File: config.mk
export PLATFORM = ihp-sg13g2
export DESIGN_NAME = pipelined_dot_mac_pe_flat
export DESIGN_NICKNAME = d
export VERILOG_FILES = /design/src/rtl/pipelined_dot_mac_pe_if.sv /design/src/rtl/pipelined_dot_mac_pe.sv /design/src/flat_wrapper.sv
export SDC_FILE = /design/constraint.sdc
export NUM_CORES = 1
export LEC_CHECK = 0
export ABC_AREA = 1
export BUFFER_PORTS_ARGS = -buffer_cell sg13g2_buf_4
export CORE_ASPECT_RATIO = 1.25
export CORE_MARGIN = 35
export CORE_UTILIZATION = 55
export CTS_CLUSTER_SIZE = 5
export DETAILED_ROUTE_END_ITERATION = 12
export PLACE_DENSITY_LB_ADDON = 0.12
export SKIP_CTS_REPAIR_TIMING = 1
export SYNTH_ARGS = -nofsm -noshare
export SYNTH_HDL_FRONTEND = slang
export SYNTH_SLANG_ARGS = --single-unit
File: constraint.sdc
create_clock -name clk_i -period 12.7 [get_ports clk_i]
set_input_delay 1.27 -clock clk_i [delete_from_list [all_inputs] [get_ports clk_i]]
set_output_delay 1.27 -clock clk_i [all_outputs]
set_load 0.02 [all_outputs]
File: src/rtl/pipelined_dot_mac_pe_if.sv
// pipelined_dot_mac_pe_if: operand, valid and partial-sum bundle for one systolic dot-product PE
interface pipelined_dot_mac_pe_if #(
  parameter int InDataWidth  = 8,
  parameter int OutDataWidth = 32,
  parameter int NumInputs    = 4
);
  logic [NumInputs-1:0][InDataWidth-1:0] a_i, b_i, a_east_o, b_south_o;
  logic a_valid_i, b_valid_i, a_valid_o, b_valid_o, acc_valid_o, ovf_o;
  logic [1:0] acc_mux_sel_i;
  logic [OutDataWidth-1:0] acc_north_i, acc_west_i, acc_east_o, acc_south_o;
  modport master (
    output a_i, b_i, a_valid_i, b_valid_i, acc_mux_sel_i, acc_north_i, acc_west_i,
    input  a_east_o, b_south_o, a_valid_o, b_valid_o, acc_east_o, acc_south_o, acc_valid_o, ovf_o
  );
  modport slave (
    input  a_i, b_i, a_valid_i, b_valid_i, acc_mux_sel_i, acc_north_i, acc_west_i,
    output a_east_o, b_south_o, a_valid_o, b_valid_o, acc_east_o, acc_south_o, acc_valid_o, ovf_o
  );
endinterface

File: src/rtl/pipelined_dot_mac_pe.sv
// pipelined_dot_mac_pe: systolic PE, NumInputs-lane signed dot product into a chained accumulator.
// Define MAC_PE_SATURATE_EN for saturating accumulation with a sticky ovf_o flag.
module pipelined_dot_mac_pe #(
  parameter int InDataWidth   = 8,
  parameter int OutDataWidth  = 32,
  parameter int NumInputs     = 4,
  parameter int MulPipeStages = 1
) (
  input logic clk_i,
  input logic rst_i,
  pipelined_dot_mac_pe_if.slave bus
);
  if (MulPipeStages < 0 || MulPipeStages > 3) begin : g_bad_stages
    $error("MulPipeStages must be 0..3");
  end
  if (OutDataWidth < 2*InDataWidth + $clog2(NumInputs)) begin : g_bad_width
    $error("OutDataWidth too narrow for the dot product");
  end
  logic fire, clr, dv, upd;
  logic [1:0] sel;
  logic signed [OutDataWidth-1:0] dot, dot_p, acc, base, addend, sum, acc_nx;
  assign sel  = bus.acc_mux_sel_i;
  assign fire = bus.a_valid_i & bus.b_valid_i;
  assign clr  = sel == 2'b11;
  always_comb begin : p_dot
    logic signed [2*InDataWidth-1:0] prod;
    dot  = '0;
    prod = '0;
    for (int i = 0; i < NumInputs; i++) begin
      prod = $signed({{InDataWidth{bus.a_i[i][InDataWidth-1]}}, bus.a_i[i]})
           * $signed({{InDataWidth{bus.b_i[i][InDataWidth-1]}}, bus.b_i[i]});
      dot  = dot + OutDataWidth'(prod);
    end
  end
  if (MulPipeStages == 0) begin : g_comb
    assign dot_p = dot;
    assign dv    = fire;
  end else begin : g_pipe
    logic [MulPipeStages-1:0][OutDataWidth-1:0] pd;
    logic [MulPipeStages-1:0] pv;
    // a clear flushes every in-flight beat, including the one firing this edge
    always_ff @(posedge clk_i or posedge rst_i) begin
      if (rst_i) begin
        pd <= '0;
        pv <= '0;
      end else begin
        for (int s = MulPipeStages-1; s > 0; s--) begin
          pd[s] <= pd[s-1];
          pv[s] <= pv[s-1] & ~clr;
        end
        pd[0] <= dot;
        pv[0] <= fire & ~clr;
      end
    end
    assign dot_p = pd[MulPipeStages-1];
    assign dv    = pv[MulPipeStages-1];
  end
  assign base   = sel == 2'b01 ? bus.acc_north_i : sel == 2'b10 ? bus.acc_west_i : acc;
  assign addend = dv ? dot_p : '0;
  assign upd    = dv | (sel != 2'b00);
`ifdef MAC_PE_SATURATE_EN
  logic signed [OutDataWidth:0] wide;
  logic sat, ovf;
  assign wide = {base[OutDataWidth-1], base} + {addend[OutDataWidth-1], addend};
  assign sat  = wide[OutDataWidth] != wide[OutDataWidth-1];
  assign sum  = sat ? {wide[OutDataWidth], {(OutDataWidth-1){~wide[OutDataWidth]}}} : wide[OutDataWidth-1:0];
  always_ff @(posedge clk_i or posedge rst_i) begin
    if (rst_i) ovf <= 1'b0;
    else ovf <= clr ? 1'b0 : ovf | sat;
  end
  assign bus.ovf_o = ovf;
`else
  assign sum       = base + addend;
  assign bus.ovf_o = 1'b0;
`endif
  assign acc_nx = clr ? '0 : upd ? sum : acc;
  always_ff @(posedge clk_i or posedge rst_i) begin
    if (rst_i) begin
      bus.a_east_o    <= '0;
      bus.b_south_o   <= '0;
      bus.a_valid_o   <= 1'b0;
      bus.b_valid_o   <= 1'b0;
      bus.acc_valid_o <= 1'b0;
      acc             <= '0;
    end else begin
      if (bus.a_valid_i) bus.a_east_o <= bus.a_i;
      if (bus.b_valid_i) bus.b_south_o <= bus.b_i;
      bus.a_valid_o   <= bus.a_valid_i;
      bus.b_valid_o   <= bus.b_valid_i;
      bus.acc_valid_o <= upd;
      acc             <= acc_nx;
    end
  end
  assign bus.acc_east_o  = acc;
  assign bus.acc_south_o = acc;
endmodule

File: src/flat_wrapper.sv
// flat-port wrapper written by rule: the top's interface ports become plain ports
module pipelined_dot_mac_pe_flat 
#(
  parameter int InDataWidth   = 8,
  parameter int OutDataWidth  = 32,
  parameter int NumInputs     = 4,
  parameter int MulPipeStages = 1
)
  (clk_i, rst_i, bus_a_i, bus_b_i, bus_a_valid_i, bus_b_valid_i, bus_acc_mux_sel_i, bus_acc_north_i, bus_acc_west_i, bus_a_east_o, bus_b_south_o, bus_a_valid_o, bus_b_valid_o, bus_acc_east_o, bus_acc_south_o, bus_acc_valid_o, bus_ovf_o);
  pipelined_dot_mac_pe_if #(.InDataWidth(InDataWidth), .OutDataWidth(OutDataWidth), .NumInputs(NumInputs)) bus_i ();
  input logic clk_i;
  input logic rst_i;
  input wire logic [$bits(bus_i.a_i)-1:0] bus_a_i;
  input wire logic [$bits(bus_i.b_i)-1:0] bus_b_i;
  input wire logic [$bits(bus_i.a_valid_i)-1:0] bus_a_valid_i;
  input wire logic [$bits(bus_i.b_valid_i)-1:0] bus_b_valid_i;
  input wire logic [$bits(bus_i.acc_mux_sel_i)-1:0] bus_acc_mux_sel_i;
  input wire logic [$bits(bus_i.acc_north_i)-1:0] bus_acc_north_i;
  input wire logic [$bits(bus_i.acc_west_i)-1:0] bus_acc_west_i;
  output wire logic [$bits(bus_i.a_east_o)-1:0] bus_a_east_o;
  output wire logic [$bits(bus_i.b_south_o)-1:0] bus_b_south_o;
  output wire logic [$bits(bus_i.a_valid_o)-1:0] bus_a_valid_o;
  output wire logic [$bits(bus_i.b_valid_o)-1:0] bus_b_valid_o;
  output wire logic [$bits(bus_i.acc_east_o)-1:0] bus_acc_east_o;
  output wire logic [$bits(bus_i.acc_south_o)-1:0] bus_acc_south_o;
  output wire logic [$bits(bus_i.acc_valid_o)-1:0] bus_acc_valid_o;
  output wire logic [$bits(bus_i.ovf_o)-1:0] bus_ovf_o;
  assign bus_i.a_i = bus_a_i;
  assign bus_i.b_i = bus_b_i;
  assign bus_i.a_valid_i = bus_a_valid_i;
  assign bus_i.b_valid_i = bus_b_valid_i;
  assign bus_i.acc_mux_sel_i = bus_acc_mux_sel_i;
  assign bus_i.acc_north_i = bus_acc_north_i;
  assign bus_i.acc_west_i = bus_acc_west_i;
  assign bus_a_east_o = bus_i.a_east_o;
  assign bus_b_south_o = bus_i.b_south_o;
  assign bus_a_valid_o = bus_i.a_valid_o;
  assign bus_b_valid_o = bus_i.b_valid_o;
  assign bus_acc_east_o = bus_i.acc_east_o;
  assign bus_acc_south_o = bus_i.acc_south_o;
  assign bus_acc_valid_o = bus_i.acc_valid_o;
  assign bus_ovf_o = bus_i.ovf_o;
  pipelined_dot_mac_pe #(.InDataWidth(InDataWidth), .OutDataWidth(OutDataWidth), .NumInputs(NumInputs), .MulPipeStages(MulPipeStages)) u_core (.clk_i(clk_i), .rst_i(rst_i), .bus(bus_i));
endmodule
==> results.py, run 1 <==
metrics = {
    "critical_path": {
        "critPathMaxStageDelay_ps": 300,
        "worstPathRequired_ps": 12890,
        "critPathBufInv": 3,
        "path_max_fanout": 8,
        "start_kind": "input port",
        "path_class": "in -> reg",
        "cpMostUsedCell": "nand2_1",
        "r2r_slack_ps": 8220,
        "cp_slowest_cell": "a21oi_1",
        "critPathCaptureType": "register",
        "arrival_ps": 6360,
        "cp_top_family": "simple AND/OR/NAND/NOR gates",
    },
    "cts": {
        "cts.sinks": 118,
        "cts-root-buf": "buf_16",
        "clk_pin_slew_ps": 20,
        "cts.path.max_buffers": 3,
        "clock_latency_ps": 310,
        "htreeDepth": 5,
        "cts_tree": "done",
        "cts_buffers": 49,
    },
    "finish": {
        "register_area_um2": 5780,
        "antenna_cells": 0,
        "drive_above_1_share": 0.147,
        "multi_input_area_um2": 26000,
        "areaGrowthSynthToFinish_pct": 13.2,
        "utilization": 0.631,
        "final_net_count": 3705,
        "design_area_um2": 41000,
        "nFillCells": 3605,
    },
    "logic_synthesis": {
        "yosysMostFrequentCell": "nand2_1",
        "synth_area_um2": 36200,
        "syn_avg_cell_area_um2": 10.9,
        "ys_seq_area_frac": 0.160,
        "synth_top_cells_by_area": "dfrbpq_1, xnor2_1, nand2_1, xor2_1, a21oi_1",
        "yosysTopAreaCellShare": 0.160,
        "synth_area_leader_cell": "dfrbpq_1",
        "netlist_instances": 3316,
        "ys_ff_latch": 118,
        "synth_common_cells": "nand2_1, inv_1, xnor2_1",
        "syn_nets": 3450,
        "yosys_warnings": 1,
        "ys.flop_type": "dfrbpq_1",
        "synth.distinct_cells": 39,
    },
    "die": {
        "ios": 266,
        "n_tap_cell": 0,
        "core_um2": 65000,
        "die_w_um": 300,
        "die_area_um2": 107000,
        "initial_utilization": 0.557,
        "die_y_um": 357,
        "rows": 75,
    },
    "routing": {
        "drc": 0,
        "wl_per_cell_um": 23.3,
        "drt_wl_total_mm": 83.3,
        "drtIter0Drc": 1151,
        "ant_nets": 0,
        "first_pass_iters": 4,
        "vias": 20500,
        "via_per_inst": 5.74,
    },
    "timing": {
        "final-setup-viol-count": 0,
        "finalHoldViolCount": 0,
        "drv_fanout": 1,
        "setup_tns_ps": 0,
        "fmax_mhz": 162,
        "finalCritPeriodShare": 0.486,
        "layout_min_cycle_time_ps": 6170,
        "rsz0062_at_grt": "no",
        "holdWs_ps": 294,
        "max_slew_margin": 0.814,
        "worst_slew_pin_slew_ps": 465,
        "skew_ps": 15.0,
        "slew_viol_final": 0,
    },
    "run_status": {
        "status": "finished with violations",
        "violations": "max-fanout violations",
    },
    "flow_run": {
        "cap_violations": 0,
    },
    "global_route": {
        "antenna_found_initial": 0,
        "grt_max_degree": 17,
        "track_usage": 0.100,
        "grt_pass1_vias": 19400,
        "grt_overflow": 0,
        "grt_pass1_wl_mm": 128,
    },
    "placed_design": {
        "post_dp_cell_area_um2": 38700,
        "post-dp-hpwl_mm": 72.1,
        "numPortBuffers": 264,
        "routabilityCongestion": 0.588,
    },
    "min_path": {
        "worstHoldPathType": "reg -> reg",
    },
}
==> flip-flops by register name (all words and copies together) (netlist names) <==
register                cells
u_core.dot_p               18
u_core.bus.acc_valid_o      1
u_core.bus.a_valid_o        1
u_core.bus.b_valid_o        1
u_core.bus.b_south_o       32
u_core.bus.a_east_o        32
u_core.dv                   1
u_core.bus.acc_east_o      32
==> per-stage QoR <==
step / setup slack (ps) / cells
6_report: 6530 / 3579
5_1_grt: 6070 / 3579
3_5_place_dp: 6270 / 3520
3_3_place_gp: 6470 / 3520
4_1_cts: 6610 / 3579
2_1_floorplan: 7340 / 3316
==> metal layers <==
| layer | up-vias | wire length (µm) | track usage |
|---|---|---|---|
| Metal1 | 10900 | - | - |
| Metal2 | 8934 | 42300 | 0.248 |
| Metal3 | 674 | 35200 | 0.152 |
| Metal4 | 6 | 5780 | 0.0101 |
| Metal5 | - | 5 | 0 |
==> cell usage in the layout (no fill, tap or decap), types with 8 or more instances in the layout <==
| cell type | n |
|---|---|
| nor2_2 | 14 |
| mux2_1 | 32 |
| dfrbpq_1 | 118 |
| inv_2 | 11 |
| o21ai_1 | 124 |
| nand2_1 | 635 |
| buf_4 | 264 |
| and3_1 | 8 |
| a22oi_1 | 24 |
| inv_1 | 403 |
| nor2_1 | 266 |
| and2_1 | 34 |
| nand3_1 | 252 |
| nand3b_1 | 18 |
| xor2_1 | 204 |
| a21o_1 | 20 |
| nor2b_1 | 106 |
| xnor2_1 | 332 |
| nand2b_1 | 60 |
| buf_1 | 108 |
| nand2b_2 | 18 |
| buf_16 | 49 |
| nand2_2 | 147 |
| nor3_1 | 20 |
| a21oi_2 | 9 |
| a21oi_1 | 279 |
==> area by class of cell <==
class,count,share of cell area
inverter,409,0.0562
timing repair buffer,372,0.113
clock inverter,10,0.00133
multi-input combinational,2620,0.635
sequential,118,0.141
tie,1,0.000177
clock buffer,49,0.0542
==> cells by family after synthesis <==
family,after synthesis,share of synthesized area
and+or+nand+nor,1594,0.368
buffers and inverters,577,0.122
xor gates and xnor gates,536,0.215
AOI/OAI and AO/OA,458,0.120
DFF,118,0.160
muxes,32,0.0160
other,1,0.000200
==> path summary, 6_finish.rpt <==
| path | start | to | cells past startpoint |
|---|---|---|---|
| worst max-delay path | bus_b_i[8] | u_core.dot_p[24] | 43 |
| worst min-delay path | u_core.bus.b_south_o[15] | u_core.bus.b_south_o[15] | 2 |
| worst max register to register | u_core.bus.acc_east_o[1] | u_core.bus.acc_east_o[31] | 50 |
| worst min register to register | u_core.bus.b_south_o[15] | u_core.bus.b_south_o[15] | 2 |
| max in group asynchronous | rst_i | u_core.bus.b_south_o[14] | 6 |
| min in group asynchronous | rst_i | u_core.bus.acc_east_o[3] | 2 |
==> worst min-delay path: cells and delay by family (launching register included) <==
family,cells,cell delay [ps]
compound gates,1,30
flops,1,170
simple gates,1,50
Power of run 1 is left out: the tool's default activity adds up to more than one toggle a clock period on the data nets, which glitch-free logic cannot reach.
==> inputs of run 2 (changes only) <==
==> constraint.sdc (replaced) <==
create_clock -name clk_i -period 5.4 [get_ports clk_i]
set_input_delay 0.54 -clock clk_i [delete_from_list [all_inputs] [get_ports clk_i]]
set_output_delay 0.54 -clock clk_i [all_outputs]
set_load 0.02 [all_outputs]
==> results.py, run 2 (same netlist as run 1, synthesis figures left out) <==
metrics = {
    "timing": {
        "slew_viol_final": 0,
        "finalHoldViolCount": 0,
        "drv_fanout": 1,
        "layout_min_cycle_time_ps": 4990,
        "holdWs_ps": 297,
        "finalCritPeriodShare": 0.924,
        "skew_ps": 4.95,
        "fmax_mhz": 200,
        "worst_slew_pin_slew_ps": 469,
        "max_slew_margin": 0.813,
        "setup_slack_ps": 412,
        "final-setup-viol-count": 0,
    },
    "global_route": {
        "grt_overflow": 0,
        "grt_pass1_vias": 19100,
        "grt_max_degree": 17,
        "grt_pass1_wl_mm": 126,
        "track_usage": 0.0990,
        "antenna_found_initial": 0,
    },
    "finish": {
        "layout_commonest_cell": "nand2_1",
        "final_cell_mix": "nand2_1, inv_1, xnor2_1",
        "final_net_count": 3764,
        "antenna_cells": 0,
        "drive_above_1_share": 0.151,
        "areaGrowthSynthToFinish_pct": 14.8,
    },
    "die": {
        "die_y_um": 357,
        "ios": 266,
        "core_um2": 65000,
        "n_tap_cell": 0,
        "rows": 75,
        "die_w_um": 300,
        "die_area_um2": 107000,
        "initial_utilization": 0.557,
    },
    "cts": {
        "cts-root-buf": "buf_16",
        "cts.path.max_buffers": 3,
        "cts.sinks": 118,
        "cts_buffers": 49,
        "cts_tree": "done",
        "htreeDepth": 5,
        "clk_pin_slew_ps": 20,
        "clock_latency_ps": 300,
    },
    "run_status": {
        "status": "finished with violations",
        "violations": "max-fanout violations",
    },
    "routing": {
        "drt_wl_total_mm": 83.5,
        "ant_nets": 0,
        "vias": 20900,
        "drc": 0,
        "first_pass_iters": 5,
        "wl_metal4_mm": 5.62,
        "via_per_inst": 5.75,
        "drtIter0Drc": 1100,
        "metal3_length_mm": 35.5,
        "wl_per_cell_um": 22.9,
        "wl_metal2_mm": 42.4,
    },
    "placed_design": {
        "dp_worst_setup_slack_ps": 33.1,
        "numPortBuffers": 264,
        "routabilityCongestion": 0.589,
        "post-dp-hpwl_mm": 71.7,
    },
    "critical_path": {
        "critPathCaptureType": "register",
        "worstPathRequired_ps": 5580,
        "start_kind": "input port",
        "path_max_fanout": 8,
        "arrival_ps": 5170,
        "critPathMaxStageDelay_ps": 190,
        "path_class": "in -> reg",
        "cp_slowest_cell": "xnor2_1",
        "cpMostUsedCell": "xnor2_1",
    },
    "min_path": {
        "worstHoldPathType": "reg -> reg",
    },
    "flow_run": {
        "cap_violations": 0,
    },
}
[run 2: cell types whose count changed in the layout (fill, tap and decap cells not counted), moves of 4 or more]
| cell | change |
|---|---|
| buf_1 | +43 |
| nand2_1 | -4 |
| a21oi_2 | +4 |
| buf_4 | +6 |
| nand2_2 | +4 |
| buf_2 | +8 |
| a21oi_1 | -4 |
[run 2: per-stage QoR]
step,util,area [µm²],std cells,TNS (ps)
final,0.640,41600,3638,0
after global routing,0.640,41600,3638,-41.2
after CTS,0.632,41100,3590,0
after detailed placement,0.597,38800,3531,0
after global placement,0.597,38800,3531,0
after floorplan,-,36200,3316,0
[run 2: metal layers]
metal   GRT usage  vias up  share of wire
Metal3      0.153      750           0.43
Metal5          0        -       0.000024
Metal2      0.249     9151           0.51
Metal4    0.00340        2          0.067
Metal1          -    11000              -
[run 2: final timing paths]
| check | start | to | slack [ps] | cells past startpoint |
|---|---|---|---|---|
| setup / recovery | bus_a_i[12] | u_core.dot_p[24] | 410 | 42 |
| hold / removal | u_core.bus.a_east_o[3] | u_core.bus.a_east_o[3] | 300 | 2 |
| setup reg to reg | u_core.dv | u_core.bus.acc_east_o[30] | 910 | 48 |
| hold reg to reg | u_core.bus.a_east_o[3] | u_core.bus.a_east_o[3] | 300 | 2 |
| max in group asynchronous | rst_i | u_core.bus.b_south_o[12] | 3480 | 7 |
| min in group asynchronous | rst_i | u_core.bus.acc_east_o[5] | 680 | 2 |
[run 2: area by class of cell]
class | count | area [µm²]
Clock buffer | 49 | 2220
Clock inverter | 10 | 54.4
Fill cell | 3543 | 23400
Inverter | 409 | 2310
Multi-Input combinational cell | 2620 | 26100
Sequential cell | 118 | 5780
Tie cell | 1 | 7.26
Timing Repair Buffer | 431 | 5160
[run 2: worst max-delay path: cells and delay by family]
family / cells / cell delay (ps)
XOR/XNOR: 16 / 2410
buffers and inverters: 3 / 300
AND/OR/NAND/NOR: 22 / 1740
AO/OA/AOI/OAI: 1 / 170
Power of run 2 is left out for the same reason.
==> inputs of run 3 (changes only) <==
--- a/config.mk
+++ b/config.mk
@@ -5,8 +5,9 @@
 export SDC_FILE = /design/constraint.sdc
 export NUM_CORES = 1
 export LEC_CHECK = 0
-export ABC_AREA = 1
+export ABC_AREA = 0
 export BUFFER_PORTS_ARGS = -buffer_cell sg13g2_buf_4
+export CAP_MARGIN = 20
 export CORE_ASPECT_RATIO = 1.25
 export CORE_MARGIN = 35
 export CORE_UTILIZATION = 55
==> results.py, run 3 <==
metrics = {
    "run_status": {
        "status": "finished with violations",
        "violations": "max-fanout violations",
    },
    "logic_synthesis": {
        "yosysTopAreaCellShare": 0.142,
        "yosysMostFrequentCell": "nand2_1",
        "ys_seq_area_frac": 0.125,
        "yosys_warnings": 1,
        "synth_area_um2": 46300,
        "ys.flop_type": "dfrbpq_1",
        "synth.distinct_cells": 37,
        "synth_area_leader_cell": "xnor2_1",
        "synth_top_cells_by_area": "xnor2_1, dfrbpq_1, nand2_1, o21ai_1, xor2_1",
        "netlist_instances": 4108,
        "synth_common_cells": "nand2_1, xnor2_1, o21ai_1",
        "ys_ff_latch": 118,
        "syn_avg_cell_area_um2": 11.3,
        "syn_nets": 4242,
    },
    "routing": {
        "drtIter0Drc": 1932,
        "vias": 28900,
        "wl_per_cell_um": 25.0,
        "drt_wl_total_mm": 115,
        "drc": 0,
        "via_per_inst": 6.26,
        "ant_nets": 0,
        "first_pass_iters": 5,
    },
    "timing": {
        "final-setup-viol-count": 0,
        "skew_ps": 25.5,
        "drv_fanout": 1,
        "holdWs_ps": 316,
        "finalCritPeriodShare": 0.966,
        "finalHoldViolCount": 0,
        "max_slew_margin": 0.831,
        "slew_viol_final": 0,
        "rsz0062_at_grt": "yes",
        "fmax_mhz": 192,
        "layout_min_cycle_time_ps": 5220,
        "worst_slew_pin_slew_ps": 423,
    },
    "cts": {
        "cts.path.max_buffers": 3,
        "cts.sinks": 118,
        "cts_tree": "done",
        "cts_buffers": 49,
        "clk_pin_slew_ps": 20,
        "cts-root-buf": "buf_16",
        "clock_latency_ps": 310,
        "htreeDepth": 5,
    },
    "finish": {
        "multi_input_area_um2": 35700,
        "drive_above_1_share": 0.0955,
        "design_area_um2": 53400,
        "instances_no_fill": 4609,
        "nFillCells": 4753,
        "utilization": 0.641,
        "areaGrowthSynthToFinish_pct": 15.3,
        "final_net_count": 4735,
        "layout_commonest_cell": "buf_1",
        "register_area_um2": 5780,
        "antenna_cells": 0,
        "final_cell_mix": "buf_1, nand2_1, xnor2_1",
    },
    "critical_path": {
        "arrival_ps": 5390,
        "start_kind": "input port",
        "critPathMaxStageDelay_ps": 240,
        "critPathBufInv": 8,
        "path_max_fanout": 7,
        "path_class": "in -> reg",
        "cp_slowest_cell": "xor2_1",
        "cp_top_family": "simple AND/OR/NAND/NOR gates",
        "worstPathRequired_ps": 5570,
        "critPathCaptureType": "register",
    },
    "die": {
        "core_um2": 83300,
        "initial_utilization": 0.556,
        "die_y_um": 394,
        "n_tap_cell": 0,
        "die_area_um2": 130000,
        "ios": 266,
        "rows": 85,
        "die_w_um": 330,
    },
    "placed_design": {
        "post-dp-hpwl_mm": 96.8,
        "post_dp_cell_area_um2": 50000,
        "numPlacedInstances": 4435,
        "numPortBuffers": 264,
        "routabilityCongestion": 0.576,
    },
    "global_route": {
        "grt_pass1_vias": 26000,
        "grt_overflow": 0,
        "track_usage": 0.110,
        "grt_pass1_wl_mm": 172,
        "antenna_found_initial": 0,
        "grt_max_degree": 17,
    },
    "flow_run": {
        "cap_violations": 0,
    },
    "min_path": {
        "worstHoldPathType": "reg -> reg",
    },
}
[run 3: cell count changes after synthesis, moves of 87 or more]
cell	before	now
and2_1	34	121
mux2_1	32	138
nand2_1	635	534
nand3_1	252	112
xnor2_1	332	453
inv_1	393	122
nand2_2	147	5
o21ai_1	124	417
buf_1	90	381
[run 3: layout make-up]
cell class,instances,area share
clock buffers,49,0.0416
clock inverters,10,0.00102
inverters,123,0.0126
multi-input cells,3366,0.668
flip-flops and latches,118,0.108
tie cells,1,0.000136
repair buffers,942,0.169
[run 3: cells by family (layout without fill, tap and decap cells)]
logic type | count (synthesis) | count (layout) | synth area share
and+or+nand+nor | 1650 | 1650 | 0.307
AOI/OAI and AO/OA | 930 | 930 | 0.202
xor gates and xnor gates | 648 | 648 | 0.203
buffers and inverters | 623 | 1124 | 0.109
muxes | 138 | 138 | 0.0541
DFF | 118 | 118 | 0.125
other | 1 | 1 | 0.000157
[run 3: metal layers]
metal	GRT usage	routed length, µm
Metal4	0.00431	7670
Metal2	0.284	59200
Metal5	0	18
Metal3	0.165	48200
[run 3: worst paths after layout]
kind / from / end / slack [ps] / depth (start not counted)
min: u_core.bus.a_east_o[29] / u_core.bus.a_east_o[29] / 320 / 1
min reg2reg: u_core.bus.a_east_o[29] / u_core.bus.a_east_o[29] / 320 / 1
max in group asynchronous: rst_i / u_core.bus.acc_east_o[6] / 3900 / 6
min in group asynchronous: rst_i / u_core.bus.acc_east_o[23] / 570 / 2
max reg2reg: u_core.bus.acc_east_o[0] / u_core.bus.acc_east_o[31] / 1250 / 29
max: bus_b_i[9] / u_core.dot_p[24] / 180 / 36
[run 3: per-stage QoR]
step | setup TNS [ps] | setup WS, ps
6_report | 0 | 183
5_1_grt | -226 | -118
4_1_cts | 0 | 108
3_5_place_dp | -541 | -223
3_3_place_gp | -332 | -145
2_1_floorplan | 0 | 119
Power of run 3 is left out for the same reason.
